--- src/rtl/perf_pkg.sv ---
// rtl/perf_pkg.sv - shared types and encodings for the branch performance monitor
//
// Contents: measurement-window state enum, rd_sel encodings, ovf/event bit
// positions and the default flush penalty.
package perf_pkg;

  typedef enum logic [1:0] {
    ST_IDLE   = 2'd0,
    ST_RUN    = 2'd1,
    ST_FROZEN = 2'd2
  } perf_state_t;

  // Read-select encodings; anything above SEL_INST reads as zero.
  localparam logic [2:0] SEL_CYCLE   = 3'd0;
  localparam logic [2:0] SEL_STALL   = 3'd1;
  localparam logic [2:0] SEL_BRANCH  = 3'd2;
  localparam logic [2:0] SEL_MISPRED = 3'd3;
  localparam logic [2:0] SEL_INST    = 3'd4;

  // Bit positions inside the event/wrap/ovf vectors {mispred, branch, stall, cycle}.
  localparam int EV_CYCLE   = 0;
  localparam int EV_STALL   = 1;
  localparam int EV_BRANCH  = 2;
  localparam int EV_MISPRED = 3;

  localparam int FLUSH_PENALTY_DEFAULT = 4;

endpackage

--- src/rtl/perf_counter.sv ---
// rtl/perf_counter.sv - clear/enable event counter with wrap indication
//
// Ports:
//   clk   - clock, all updates on posedge
//   clr   - synchronous clear, has priority over en
//   en    - count one event this cycle
//   count - current counter value (wraps modulo 2^CNT_W)
//   wrap  - high in the cycle whose increment takes count from all-ones to zero
module perf_counter #(
  parameter int CNT_W = 32
) (
  input  logic             clk,
  input  logic             clr,
  input  logic             en,
  output logic [CNT_W-1:0] count,
  output logic             wrap
);

  always_ff @(posedge clk) begin
    if (clr) begin
      count <= '0;
    end else if (en) begin
      count <= count + CNT_W'(1);
    end
  end

  assign wrap = en & ~clr & (&count);

endmodule

--- src/rtl/branch_perf_monitor.sv ---
// rtl/branch_perf_monitor.sv - branch/stall performance counters with a start/stop window
//
// Ports:
//   clk, rst_BF          - clock and synchronous active-high reset
//   start, stop          - open (and clear) / close the measurement window
//   hit_2, stall_2       - branch resolved / pipeline stalled this cycle
//   rst_out              - misprediction flush this cycle
//   rd_req, rd_sel       - read request and counter select
//   rd_ack, rd_data      - one-cycle read-valid pulse and registered read data
//   running              - window is open (state RUN)
//   ovf                  - sticky wrap flags {mispred, branch, stall, cycle}
// Build option: PERF_OVF_EN enables the sticky wrap flags; otherwise ovf is 0.
module branch_perf_monitor
  import perf_pkg::*;
#(
  parameter int CNT_W         = 32,
  parameter int FLUSH_PENALTY = FLUSH_PENALTY_DEFAULT
) (
  input  logic             clk,
  input  logic             rst_BF,
  input  logic             start,
  input  logic             stop,
  input  logic             hit_2,
  input  logic             stall_2,
  input  logic             rst_out,
  input  logic             rd_req,
  input  logic [2:0]       rd_sel,
  output logic             rd_ack,
  output logic [CNT_W-1:0] rd_data,
  output logic             running,
  output logic [3:0]       ovf
);

  // Wide enough that cycle - stall - penalty*mispred cannot overflow, so the
  // top bit is a reliable sign for the clamp.
  localparam int EW = CNT_W + 4;

  perf_state_t      state;
  logic             cnt_clr;
  logic             cnt_run;
  logic [3:0]       ev;
  logic [3:0]       wrap;
  logic [CNT_W-1:0] cycle_cnt;
  logic [CNT_W-1:0] stall_cnt;
  logic [CNT_W-1:0] branch_cnt;
  logic [CNT_W-1:0] mispred_cnt;
  logic [EW-1:0]    inst_wide;
  logic [CNT_W-1:0] inst_cnt;
  logic [CNT_W-1:0] sel_val;
  logic             rd_accept;

  // Window control. start wins over stop; stop only matters while running.
  always_ff @(posedge clk) begin
    if (rst_BF) begin
      state   <= ST_IDLE;
      running <= 1'b0;
    end else if (start) begin
      state   <= ST_RUN;
      running <= 1'b1;
    end else if (state == ST_RUN && stop) begin
      state   <= ST_FROZEN;
      running <= 1'b0;
    end
  end

  // start clears the counters in its own cycle, so counting effectively
  // begins on the following cycle; a stop cycle is still counted.
  assign cnt_clr = rst_BF | start;
  assign cnt_run = (state == ST_RUN);

  always_comb begin
    ev             = '0;
    ev[EV_CYCLE]   = cnt_run;
    ev[EV_STALL]   = cnt_run & stall_2;
    ev[EV_BRANCH]  = cnt_run & hit_2;
    ev[EV_MISPRED] = cnt_run & rst_out;
  end

  perf_counter #(.CNT_W(CNT_W)) u_cycle_cnt (
    .clk   (clk),
    .clr   (cnt_clr),
    .en    (ev[EV_CYCLE]),
    .count (cycle_cnt),
    .wrap  (wrap[EV_CYCLE])
  );

  perf_counter #(.CNT_W(CNT_W)) u_stall_cnt (
    .clk   (clk),
    .clr   (cnt_clr),
    .en    (ev[EV_STALL]),
    .count (stall_cnt),
    .wrap  (wrap[EV_STALL])
  );

  perf_counter #(.CNT_W(CNT_W)) u_branch_cnt (
    .clk   (clk),
    .clr   (cnt_clr),
    .en    (ev[EV_BRANCH]),
    .count (branch_cnt),
    .wrap  (wrap[EV_BRANCH])
  );

  perf_counter #(.CNT_W(CNT_W)) u_mispred_cnt (
    .clk   (clk),
    .clr   (cnt_clr),
    .en    (ev[EV_MISPRED]),
    .count (mispred_cnt),
    .wrap  (wrap[EV_MISPRED])
  );

  // Useful instructions: cycles not lost to stalls or flush penalties.
  assign inst_wide = EW'(cycle_cnt) - EW'(stall_cnt)
                   - EW'(FLUSH_PENALTY) * EW'(mispred_cnt);
  assign inst_cnt  = inst_wide[EW-1] ? '0 : inst_wide[CNT_W-1:0];

  always_comb begin
    sel_val = '0;
    case (rd_sel)
      SEL_CYCLE:   sel_val = cycle_cnt;
      SEL_STALL:   sel_val = stall_cnt;
      SEL_BRANCH:  sel_val = branch_cnt;
      SEL_MISPRED: sel_val = mispred_cnt;
      SEL_INST:    sel_val = inst_cnt;
      default:     sel_val = '0;
    endcase
  end

  // A request is taken only while no ack is showing, which limits reads to
  // one every two cycles. Data is captured from pre-update counter values.
  assign rd_accept = rd_req & ~rd_ack;

  always_ff @(posedge clk) begin
    if (rst_BF) begin
      rd_ack  <= 1'b0;
      rd_data <= '0;
    end else begin
      rd_ack <= rd_accept;
      if (rd_accept) begin
        rd_data <= sel_val;
      end
    end
  end

`ifdef PERF_OVF_EN
  logic [3:0] ovf_q;

  always_ff @(posedge clk) begin
    if (cnt_clr) begin
      ovf_q <= '0;
    end else begin
      ovf_q <= ovf_q | wrap;
    end
  end

  assign ovf = ovf_q;
`else
  logic unused_wrap;

  assign ovf         = '0;
  assign unused_wrap = ^wrap;
`endif

endmodule

--- config.mk ---
export PLATFORM = ihp-sg13g2
export DESIGN_NAME = branch_perf_monitor
export DESIGN_NICKNAME = d
export VERILOG_FILES = /design/src/rtl/perf_pkg.sv /design/src/rtl/perf_counter.sv /design/src/rtl/branch_perf_monitor.sv
export SDC_FILE = /design/constraint.sdc
export NUM_CORES = 1
export LEC_CHECK = 0
export ABC_AREA = 1
export BUFFER_PORTS_ARGS = -buffer_cell sg13g2_buf_1
export CAP_MARGIN = 20
export CORE_UTILIZATION = 40
export DETAILED_ROUTE_END_ITERATION = 10
export PLACE_DENSITY = 0.6
export SLEW_MARGIN = 0
export SYNTH_ARGS = -nofsm -noshare
export SYNTH_HDL_FRONTEND = slang
export SYNTH_HIERARCHICAL = 1
export SYNTH_SLANG_ARGS = --single-unit
--- constraint.sdc ---
create_clock -name clk -period 7.8 [get_ports clk]
set_input_delay 0.78 -clock clk [delete_from_list [all_inputs] [get_ports clk]]
set_output_delay 0.78 -clock clk [all_outputs]
set_load 0.05 [all_outputs]
Yosys cells after proc, flatten, opt, wreduce, memory -nomap -nowiden
Index checks and enable logic that the tools add are counted.
{ "op_classes": {"n_reduce_logical": 4, "bitwise": 6, "addsub": 6, "n_eq_ne": 5, "muxes": 6} }
{ "op_table": {"columns": ["cell", "n"], "rows": [
  ["$pmux 32 s5", 1],
  ["$add 32x1->32 const B", 4],
  ["$sub 33x35->36", 1],
  ["$sub 32x32->33", 1],
  ["$mux 32", 1],
  ["$eq 3x2->1 const B", 2],
  ["$and 1x1->1", 4],
  ["$mux 1", 4],
  ["$eq 3x1->1 const B", 1],
  ["$eq 3x3->1 const B", 1],
  ["$logic_not 3->1", 1],
  ["$eq 2x1->1 const B", 1],
  ["$reduce_bool 2->1", 1],
  ["$reduce_or 2->1", 1],
  ["$logic_and 1x1->1", 1],
  ["$not 1->1", 1],
  ["$or 1x1->1", 1]
]} }
{ "word_totals": {"word_cells": 36, "ff_bits": 164, "output_inout_bits": 38, "inputBits": 11} }

Longest topological paths before layout
Gate-level depths: netlist of run 1.
{ "logic_depth": {"ltp_word": 4, "depth_mapped": 44, "depth_no_buf": 42} }

By module
Netlist of run 1, hierarchy kept.
{ "modules_own_cells": {"columns": ["mod", "area_per_inst_um2", "cells_per_inst", "instances"], "rows": [
  ["perf_counter", 2797.8, 186, 4],
  ["branch_perf_monitor", 9343.5, 834, 1]
]} }

Worst setup path after synthesis of run 1
Ideal clock, no wire load.
{ "synth_timing": {"path_type": "reg2reg", "startpoint": "reg u_cycle_cnt.count[0]", "endpoint": "reg rd_data[28]", "arrival_time_ns": 2.870, "path_slack_ns": 4.807, "path_stages_with_launch": 43, "n_path_buf": 2, "synth_period_minus_slack_ns": 2.993, "t_required_ns": 7.677, "setup_ns": 0.123, "path_cell_list": "dfrbpq_1 > inv_4 > nand2_2 > a21oi_2 > nand2_2 > nand3_1 > nand2_2 > nand3_1 > nand2_2 > nand3_1 > nand2_2 > nand3_1 > nand2_2 > nand3_1 > nand2_2 > nand2_2 > nand2_2 > nand2_2 > (+7 left out) > xnor2_1 > nor2_2 > nand2_1 > nand2_2 > nand2_2 > nand2_2 > nand2_2 > nand2_2 > nand3_1 > nand2_2 > nand2_2 > nand2b_2 > nand2_2 > nand2b_2 > buf_8 > buf_16 > nand3_1 > a21oi_2"} }
{ "synth_between": {"elab_chain_cells": 4} }
{ "synth_rtl": {"columns": ["element", "line_no", "rtl"], "rows": [
  ["from (decl)", "perf_counter.sv:15", "output logic [CNT_W-1:0] count,"],
  ["from (signal assigned)", "perf_counter.sv:23", "count <= count + CNT_W'(1);"],
  ["$sub 32x32->33", "branch_perf_monitor.sv:112", "assign inst_wide = EW'(cycle_cnt) - EW'(stall_cnt)"],
  ["$sub 33x35->36", "branch_perf_monitor.sv:113", "- EW'(FLUSH_PENALTY) * EW'(mispred_cnt);"],
  ["$mux 32", "branch_perf_monitor.sv:114", "assign inst_cnt = inst_wide[EW-1] ? '0 : inst_wide[CNT_W-1:0];"],
  ["$pmux 32 s5", "branch_perf_monitor.sv:118", "case (rd_sel)"],
  ["to (signal assigned)", "branch_perf_monitor.sv:139", "rd_data <= sel_val;"],
  ["to (decl)", "branch_perf_monitor.sv:29", "output logic [CNT_W-1:0] rd_data,"]
]} }
Every way passes these cells.
A chain may end at the register's enable or synchronous reset.

Final worst setup path of run 1
{ "layout_timing": {"startpoint": "reg u_cycle_cnt.count[0]", "endpoint": "reg rd_data[13]"} }
Same word-level chain as after synthesis.

==> flow_metrics.py, run 1 <==
metrics = {
    "outcome": {
        "status": "complete, but fails checks",
        "violations": "max-fanout violations",
    },
    "clock_network": {
        "cts_made_buffers": 49,
        "cts-resized-gates": 0,
        "cts_hold_buf": 0,
        "cts_setup_buffers": 0,
        "ctsRootBufferMaster": "buf_8",
        "cts_buffer_depth": 3,
        "clock_latency_ps": 370,
        "clk_pin_slew_ps": 30,
        "cts_max_level": 5,
        "cts_tree": "built",
        "clkSinkCount": 163,
    },
    "synth": {
        "syn_area_mm2": 0.0205,
        "avgSynthCellArea_um2": 13.0,
        "synthesis.instances": 1574,
        "yosysWarningCount": 7,
    },
    "power_and_ir_drop": {
        "p_total_mw": 2.21,
        "vdd_drop_max_v": 0.00273,
        "power.leakage_nw": 1770,
        "power_density_mw_per_mm2": 95.1,
    },
    "sta": {
        "relSlewSlack_pct": 71.1,
        "setup_tns_ps": 0,
        "fin_crit_sh_pct": 51.2,
        "slew_violations": 0,
        "drv_fanout": 1,
        "worst_pin_slew_ps": 725,
        "fmax_ghz": 0.250,
        "fin_crit_ps": 4000,
        "skew_ps": 6.68,
        "rsz0062_at_grt": "false",
        "hold_violations": 0,
        "setup_viol": 0,
    },
    "global_routing": {
        "grtUsageTotal_pct": 8.39,
        "antenna_found_initial": 0,
        "grt_pass1_wl_um": 67900,
        "grt_max_degree": 17,
        "grt.overflow.total": 0,
        "grt_pass1_vias": 10700,
    },
    "floorplan": {
        "rows": 59,
        "coreArea_mm2": 0.0504,
        "die_w_um": 261,
        "boundaryPins": 49,
        "fp.dieArea_mm2": 0.0683,
        "initial_utilization_pct": 40.7,
        "taps": 0,
        "die_h_um": 261,
    },
    "worst_setup_path": {
        "worstPathMaxFanout": 8,
        "r2r_slack_ps": 3800,
        "crit_start": "u_cycle_cnt/count[0]",
        "end_kind": "register",
        "worst_ep_required_time_ps": 8040,
        "worstPathArrival_ps": 4240,
        "rr_startpoint": "u_cycle_cnt/count[0]",
        "crit_type": "register to register",
        "cp_slowest_cell": "dfrbpq_1",
        "cp_slowest_stage_delay_ps": 260,
        "startpoint_type": "register",
        "cpMostUsedCell": "nand2_2",
    },
    "routing": {
        "viasPerCell": 5.74,
        "wl_metal4_um": 1300,
        "wl_metal3_um": 20600,
        "num_vias": 10600,
        "dr.pass1.iters": 5,
        "initialDrtViolationCount": 468,
        "drt-total-wl_um": 43100,
        "routedWlPerCell_um": 23.4,
        "remaining_drc_errors": 0,
        "ant_nets": 0,
        "wl_metal2_um": 21200,
    },
    "cells_and_area": {
        "drive_gt1_share_pct": 9.39,
        "antennaDiodeCount": 0,
        "nets": 1852,
        "syn_to_final_growth_pct": 13.5,
        "utilization_pct": 46.2,
        "final_common_cell": "nor2_1",
        "mostFrequentLayoutCells": "nor2_1, nand2_1, inv_1",
    },
    "min_path": {
        "hold_path.class": "register to register",
        "hold_start": "state[1]",
    },
    "placement": {
        "port_buffers": 44,
        "gp_congestion": 0.466,
        "place_hpwl_um": 35200,
    },
    "job": {
        "maxCapViolCount": 0,
    },
}
## cell type report
type / instances / area, um^2
clock inverters: 3 / 16.3
flip-flops and latches: 163 / 7990
fillers: 3157 / 27100
tie cells: 167 / 1210
clock buffers: 49 / 1500
repair buffers: 100 / 726
inverters: 206 / 1160
multi-input cells: 1154 / 10700
## stage by stage
stage,setup WS [ps],std cells,hold WS [ps],area [um^2]
after floorplan,4810,1735,272,21700
after global placement,3950,1790,283,21800
after detailed placement,3860,1790,292,21800
after CTS,3820,1842,300,23300
after global routing,3380,1842,331,23300
final,3800,1842,299,23300
## report_power, final
part	internal (mW)	total, mW	switching [mW]
logic	0.0467	0.163	0.116
clock network	0.609	0.900	0.290
registers	1.15	1.15	0.00421
## final timing paths
check | to | cells past startpoint
setup / recovery | rd_data[13] | 43
hold / removal | state[1] | 2
setup reg to reg | rd_data[13] | 43
hold reg to reg | state[1] | 2
## metal layers
metal / vias up / GRT usage, % / part of all wire (%)
Metal3: 205 / 14.7 / 48
Metal2: 4719 / 19.1 / 49
Metal5: - / 0 / 0
Metal4: 2 / 0.120 / 3.0
Metal1: 5638 / - / -
## critical path, delay by kind of cell, from the launching register on
family                 cells  cell delay (ps)
DFF                        1              260
and+or+nand+nor           36             2720
buffers and inverters      4              610
AOI/OAI and AO/OA          3              260
## registers in the layout, summed over array words and instances, names as in the netlist
name                 cells
u_mispred_cnt/count     32
state                    2
u_cycle_cnt/count       32
rd_ack                   1
u_stall_cnt/count       32
u_branch_cnt/count      32
rd_data                 32
Note: power is estimated with default switching activity, not from simulation.
==> inputs of run 2 (changes only) <==
clock period = 3.8 ns   (was 7.8 ns; I/O delays follow)
==> run 2 against run 1 <==
- the run still ends with max-fanout violations unresolved
- non-clock buffer count is 20 higher
- hold slack lost 110 ps
- global-route usage about the same
- largest cell class unchanged
- sequential share of layout area shrank 0.30 points
- clock-buffer cell count stayed put
- cell area up 0.99%
- sequential power up 110%
- combinational power rose by 120%
==> flow_metrics.py, run 2 (synthesized netlist as in run 1, its figures left out) <==
metrics = {
    "worst_setup_path": {
        "cp_slowest_stage_delay_ps": 220,
        "end_kind": "register",
        "worst_ep_required_time_ps": 4050,
        "startpoint_type": "register",
        "crit_type": "register to register",
        "cp_slowest_cell": "dfrbpq_2",
        "cpMostUsedCell": "nand2_2",
        "worstPathArrival_ps": 3720,
        "worstRegToRegCells": 43,
        "worstPathMaxFanout": 8,
    },
    "global_routing": {
        "gr-usage-metal4_pct": 0.202,
        "grt_most_used_layer": "Metal2",
        "grt_pass1_wl_um": 67300,
        "grt.metal2_usage_pct": 18.8,
        "grt.overflow.total": 0,
        "grtUsageTotal_pct": 8.34,
        "grt_max_degree": 17,
        "antenna_found_initial": 0,
        "grt_use_metal3_pct": 14.7,
        "grt_pass1_vias": 10700,
    },
    "power_and_ir_drop": {
        "swShare_pct": 18.6,
        "power.internal_mw": 3.71,
        "power.leakage_nw": 1760,
        "seqPwrFrac_pct": 51.7,
        "switchingPower_mw": 0.852,
        "clkPwrFrac_pct": 40.5,
        "power_density_mw_per_mm2": 194,
        "p_comb_share_pct": 7.8,
        "vdd_drop_max_v": 0.00443,
        "p_total_mw": 4.57,
    },
    "floorplan": {
        "taps": 0,
        "die_w_um": 261,
        "fp.dieArea_mm2": 0.0683,
        "boundaryPins": 49,
        "coreArea_mm2": 0.0504,
        "initial_utilization_pct": 40.7,
        "rows": 59,
        "die_h_um": 261,
    },
    "sta": {
        "fin_crit_ps": 3470,
        "setup_tns_ps": 0,
        "drv_fanout": 1,
        "fin_hold_ws_ps": 184,
        "setup_viol": 0,
        "skew_ps": 10.5,
        "worst_pin_slew_ps": 676,
        "hold_violations": 0,
        "relSlewSlack_pct": 73.0,
        "fin_crit_sh_pct": 91.4,
        "slew_violations": 0,
        "fmax_ghz": 0.288,
    },
    "cells_and_area": {
        "mostFrequentLayoutCells": "nor2_1, nand2_1, inv_1",
        "drive_gt1_share_pct": 10.4,
        "final_common_cell": "nor2_1",
        "syn_to_final_growth_pct": 14.6,
        "antennaDiodeCount": 0,
        "nets": 1872,
    },
    "routing": {
        "viasPerCell": 5.75,
        "drt-total-wl_um": 43200,
        "remaining_drc_errors": 0,
        "routedWlPerCell_um": 23.2,
        "initialDrtViolationCount": 515,
        "num_vias": 10700,
        "ant_nets": 0,
        "dr.pass1.iters": 5,
    },
    "clock_network": {
        "clock_latency_ps": 370,
        "cts_hold_buf": 0,
        "cts_max_level": 5,
        "ctsRootBufferMaster": "buf_8",
        "cts_made_buffers": 49,
        "clk_pin_slew_ps": 30,
        "clkSinkCount": 163,
        "cts_tree": "built",
        "cts_buffer_depth": 3,
    },
    "placement": {
        "place_hpwl_um": 35100,
        "port_buffers": 44,
        "gp_congestion": 0.467,
    },
    "outcome": {
        "status": "complete, but fails checks",
        "violations": "max-fanout violations",
    },
    "job": {
        "maxCapViolCount": 0,
    },
    "min_path": {
        "hold_path.class": "input pin to register",
        "hold_depth": 3,
    },
}
[run 2: cell types whose count changed in the layout (fill, tap and decap cells not counted), sizes merged]
cell	change
buf	+20
[run 2: final cells by class]
type	count	area, um^2
Tie cell	167	1210
Clock inverter	3	16.3
Inverter	206	1160
Clock buffer	49	1500
Timing Repair Buffer	120	914
Multi-Input combinational cell	1154	10700
Sequential cell	163	7990
Fill cell	3166	26900
[run 2: worst paths after layout]
path	endpoint	slack [ps]	startpoint
setup / recovery	rd_data[17]	330	u_cycle_cnt/count[1]
hold / removal	state[0]	180	start
setup reg to reg	rd_data[17]	330	u_cycle_cnt/count[1]
hold reg to reg	state[1]	300	state[1]
[run 2: timing repair]
item                       in CTS  in global routing
setup endpoints to repair       0                 32
setup buffers                   0                 15
resized for setup               0                 18
[run 2: power by group through the flow]
| stage | combinational (mW) | sequential [mW] | clock [mW] |
|---|---|---|---|
| 2_1_floorplan | 0.265 | 2.42 | 0 |
| 3_3_place_gp | 0.342 | 2.38 | 0 |
| 3_5_place_dp | 0.342 | 2.38 | 0 |
| 4_1_cts | 0.343 | 2.36 | 1.87 |
| 5_1_grt | 0.393 | 2.36 | 1.95 |
| 6_report | 0.355 | 2.36 | 1.85 |
[run 2: through the flow]
step           instances  setup WS [ps]  util (%)  instance area (um^2)
2_1_floorplan       1735            807         -                 21700
3_3_place_gp        1795            274      43.3                 21800
4_1_cts             1847            144      46.3                 23300
6_report            1862            328      46.6                 23500
3_5_place_dp        1795            165      43.3                 21800
5_1_grt             1862          -9.06      46.6                 23500
[run 2: critical path: cells and delay by family, from the launching register on]
kind	cells	cell delay, ps
AOI/OAI and AO/OA	3	240
and+or+nand+nor	34	2320
xor gates and xnor gates	1	130
buffers and inverters	5	480
DFF	1	220
[run 2: per-layer routing]
layer | up-vias | share of wire (%) | routed length, um
Metal1 | 5706 | - | -
Metal2 | 4764 | 49 | 21200
Metal3 | 238 | 48 | 20600
Metal4 | 0 | 3.2 | 1380
Metal5 | - | 0 | 0
==> inputs of run 3 (changes only) <==
MAX_ROUTING_LAYER = Metal4   (was default)
==> run 3 against run 2 <==
- the flow still finishes with violations (max-fanout violations)
- clock skew about the same
- fmax fell by 0.54%
- critical path depth stayed put
- final cell count unchanged
- sequential power is essentially flat
- wire length is essentially flat
- cell area is essentially flat
- via count shrank 0.61%
- utilization barely moved
- critical endpoint unchanged
==> flow_metrics.py, run 3 (synthesized netlist as in run 1, its figures left out) <==
metrics = {
    "worst_setup_path": {
        "rr_startpoint": "u_cycle_cnt/count[1]",
        "startpoint_type": "register",
        "cpMostUsedCell": "nand2_2",
        "worst_ep_required_time_ps": 4050,
        "crit_type": "register to register",
        "cp_slowest_stage_delay_ps": 220,
        "worstPathMaxFanout": 8,
        "cp_slowest_cell": "dfrbpq_2",
        "worstPathArrival_ps": 3740,
        "crit_start": "u_cycle_cnt/count[1]",
        "end_kind": "register",
        "crit_family": "simple AND/OR/NAND/NOR gates",
        "crit_buf_inv": 5,
    },
    "power_and_ir_drop": {
        "switchingPower_mw": 0.849,
        "p_comb_share_pct": 7.7,
        "power.internal_mw": 3.71,
        "swShare_pct": 18.6,
        "seqPwrFrac_pct": 51.8,
        "power_density_mw_per_mm2": 194,
        "vdd_drop_max_v": 0.00443,
        "power.leakage_nw": 1760,
        "clkPwrFrac_pct": 40.5,
    },
    "clock_network": {
        "cts_buffer_depth": 3,
        "cts_made_buffers": 49,
        "cts_max_level": 5,
        "cts_tree": "built",
        "ctsRootBufferMaster": "buf_8",
        "clk_pin_slew_ps": 30,
        "clkSinkCount": 163,
        "clock_latency_ps": 370,
        "cts_hold_buf": 0,
    },
    "routing": {
        "wl_metal2_um": 21000,
        "viasPerCell": 5.72,
        "initialDrtViolationCount": 477,
        "wl_metal3_um": 20600,
        "routedWlPerCell_um": 23.2,
        "remaining_drc_errors": 0,
        "dr.pass1.iters": 5,
        "drt-total-wl_um": 43100,
        "ant_nets": 0,
        "wl_metal4_um": 1550,
        "num_vias": 10600,
    },
    "sta": {
        "slew_violations": 0,
        "fin_crit_sh_pct": 91.9,
        "hold_violations": 0,
        "skew_ps": 10.3,
        "fin_crit_ps": 3490,
        "worst_pin_slew_ps": 718,
        "setup_tns_ps": 0,
        "fmax_ghz": 0.286,
        "relSlewSlack_pct": 71.4,
        "drv_fanout": 1,
        "setup_viol": 0,
    },
    "min_path": {
        "hold_start": "start",
        "hold_path.class": "input pin to register",
    },
    "placement": {
        "place_hpwl_um": 35100,
        "gp_congestion": 0.577,
        "place_area_mm2": 0.0218,
        "port_buffers": 44,
    },
    "cells_and_area": {
        "nets": 1872,
        "fill_cells": 3165,
        "antennaDiodeCount": 0,
        "utilization_pct": 46.6,
        "final_common_cell": "nor2_1",
        "design_area_mm2": 0.0235,
        "syn_to_final_growth_pct": 14.6,
        "drive_gt1_share_pct": 10.3,
        "mostFrequentLayoutCells": "nor2_1, nand2_1, inv_1",
    },
    "global_routing": {
        "grt.overflow.total": 0,
        "grt_pass1_wl_um": 67300,
        "antenna_found_initial": 0,
        "grt_max_degree": 17,
        "grtUsageTotal_pct": 11.5,
        "grt_pass1_vias": 10700,
    },
    "floorplan": {
        "coreArea_mm2": 0.0504,
        "die_h_um": 261,
        "rows": 59,
        "taps": 0,
        "fp.dieArea_mm2": 0.0683,
        "boundaryPins": 49,
        "die_w_um": 261,
        "initial_utilization_pct": 40.7,
    },
    "job": {
        "maxCapViolCount": 0,
    },
    "outcome": {
        "violations": "max-fanout violations",
        "status": "complete, but fails checks",
    },
}
## run 3: area by class of cell
cell class | count | area, um^2 | area share (%)
Sequential cell | 163 | 7990 | 34.0
Clock buffer | 49 | 1500 | 6.40
Timing Repair Buffer | 120 | 913 | 3.88
Inverter | 206 | 1160 | 4.94
Clock inverter | 3 | 16.3 | 0.0695
Tie cell | 167 | 1210 | 5.16
Multi-Input combinational cell | 1154 | 10700 | 45.6
## run 3: final timing paths
kind | endpoint | slack, ps | depth (start not counted)
worst min register to register | state[1] | 300 | 2
worst min-delay path | state[0] | 180 | 3
worst max register to register | rd_data[17] | 310 | 43
worst max-delay path | rd_data[17] | 310 | 43
## run 3: per-stage QoR
stage	worst slack [ps]	hold WS [ps]	total power [mW]	std cells
2_1_floorplan	807	272	2.68	1735
4_1_cts	144	158	4.58	1847
3_5_place_dp	165	291	2.72	1795
3_3_place_gp	274	287	2.72	1795
6_report	310	185	4.56	1862
5_1_grt	-9.13	148	4.71	1862
## run 3: repair_timing
item                                    4_1_cts  5_1_grt
resized for setup                             0       17
setup buffers                                 0       15
endpoints found under the setup margin        0       32
hold endpoints to repair                      0        0
## run 3: power groups by stage
stage / Clock, mW / Sequential [mW] / Combinational (mW)
after floorplan: 0 / 2.42 / 0.265
after global placement: 0 / 2.38 / 0.342
after detailed placement: 0 / 2.38 / 0.342
after CTS: 1.87 / 2.36 / 0.343
after global routing: 1.95 / 2.36 / 0.392
final: 1.85 / 2.36 / 0.353
## run 3: routing by layer
| layer | GRT usage, % | share of wire, % | vias to the layer above |
|---|---|---|---|
| Metal1 | - | - | 5698 |
| Metal5 | - | 0 | - |
| Metal4 | 0.359 | 3.6 | 0 |
| Metal2 | 18.7 | 49 | 4721 |
| Metal3 | 14.7 | 48 | 224 |
## run 3: tightest hold or removal path: stages
cell,delay [ps]
buf_1,60
a21oi_1,50
nor2_1,30
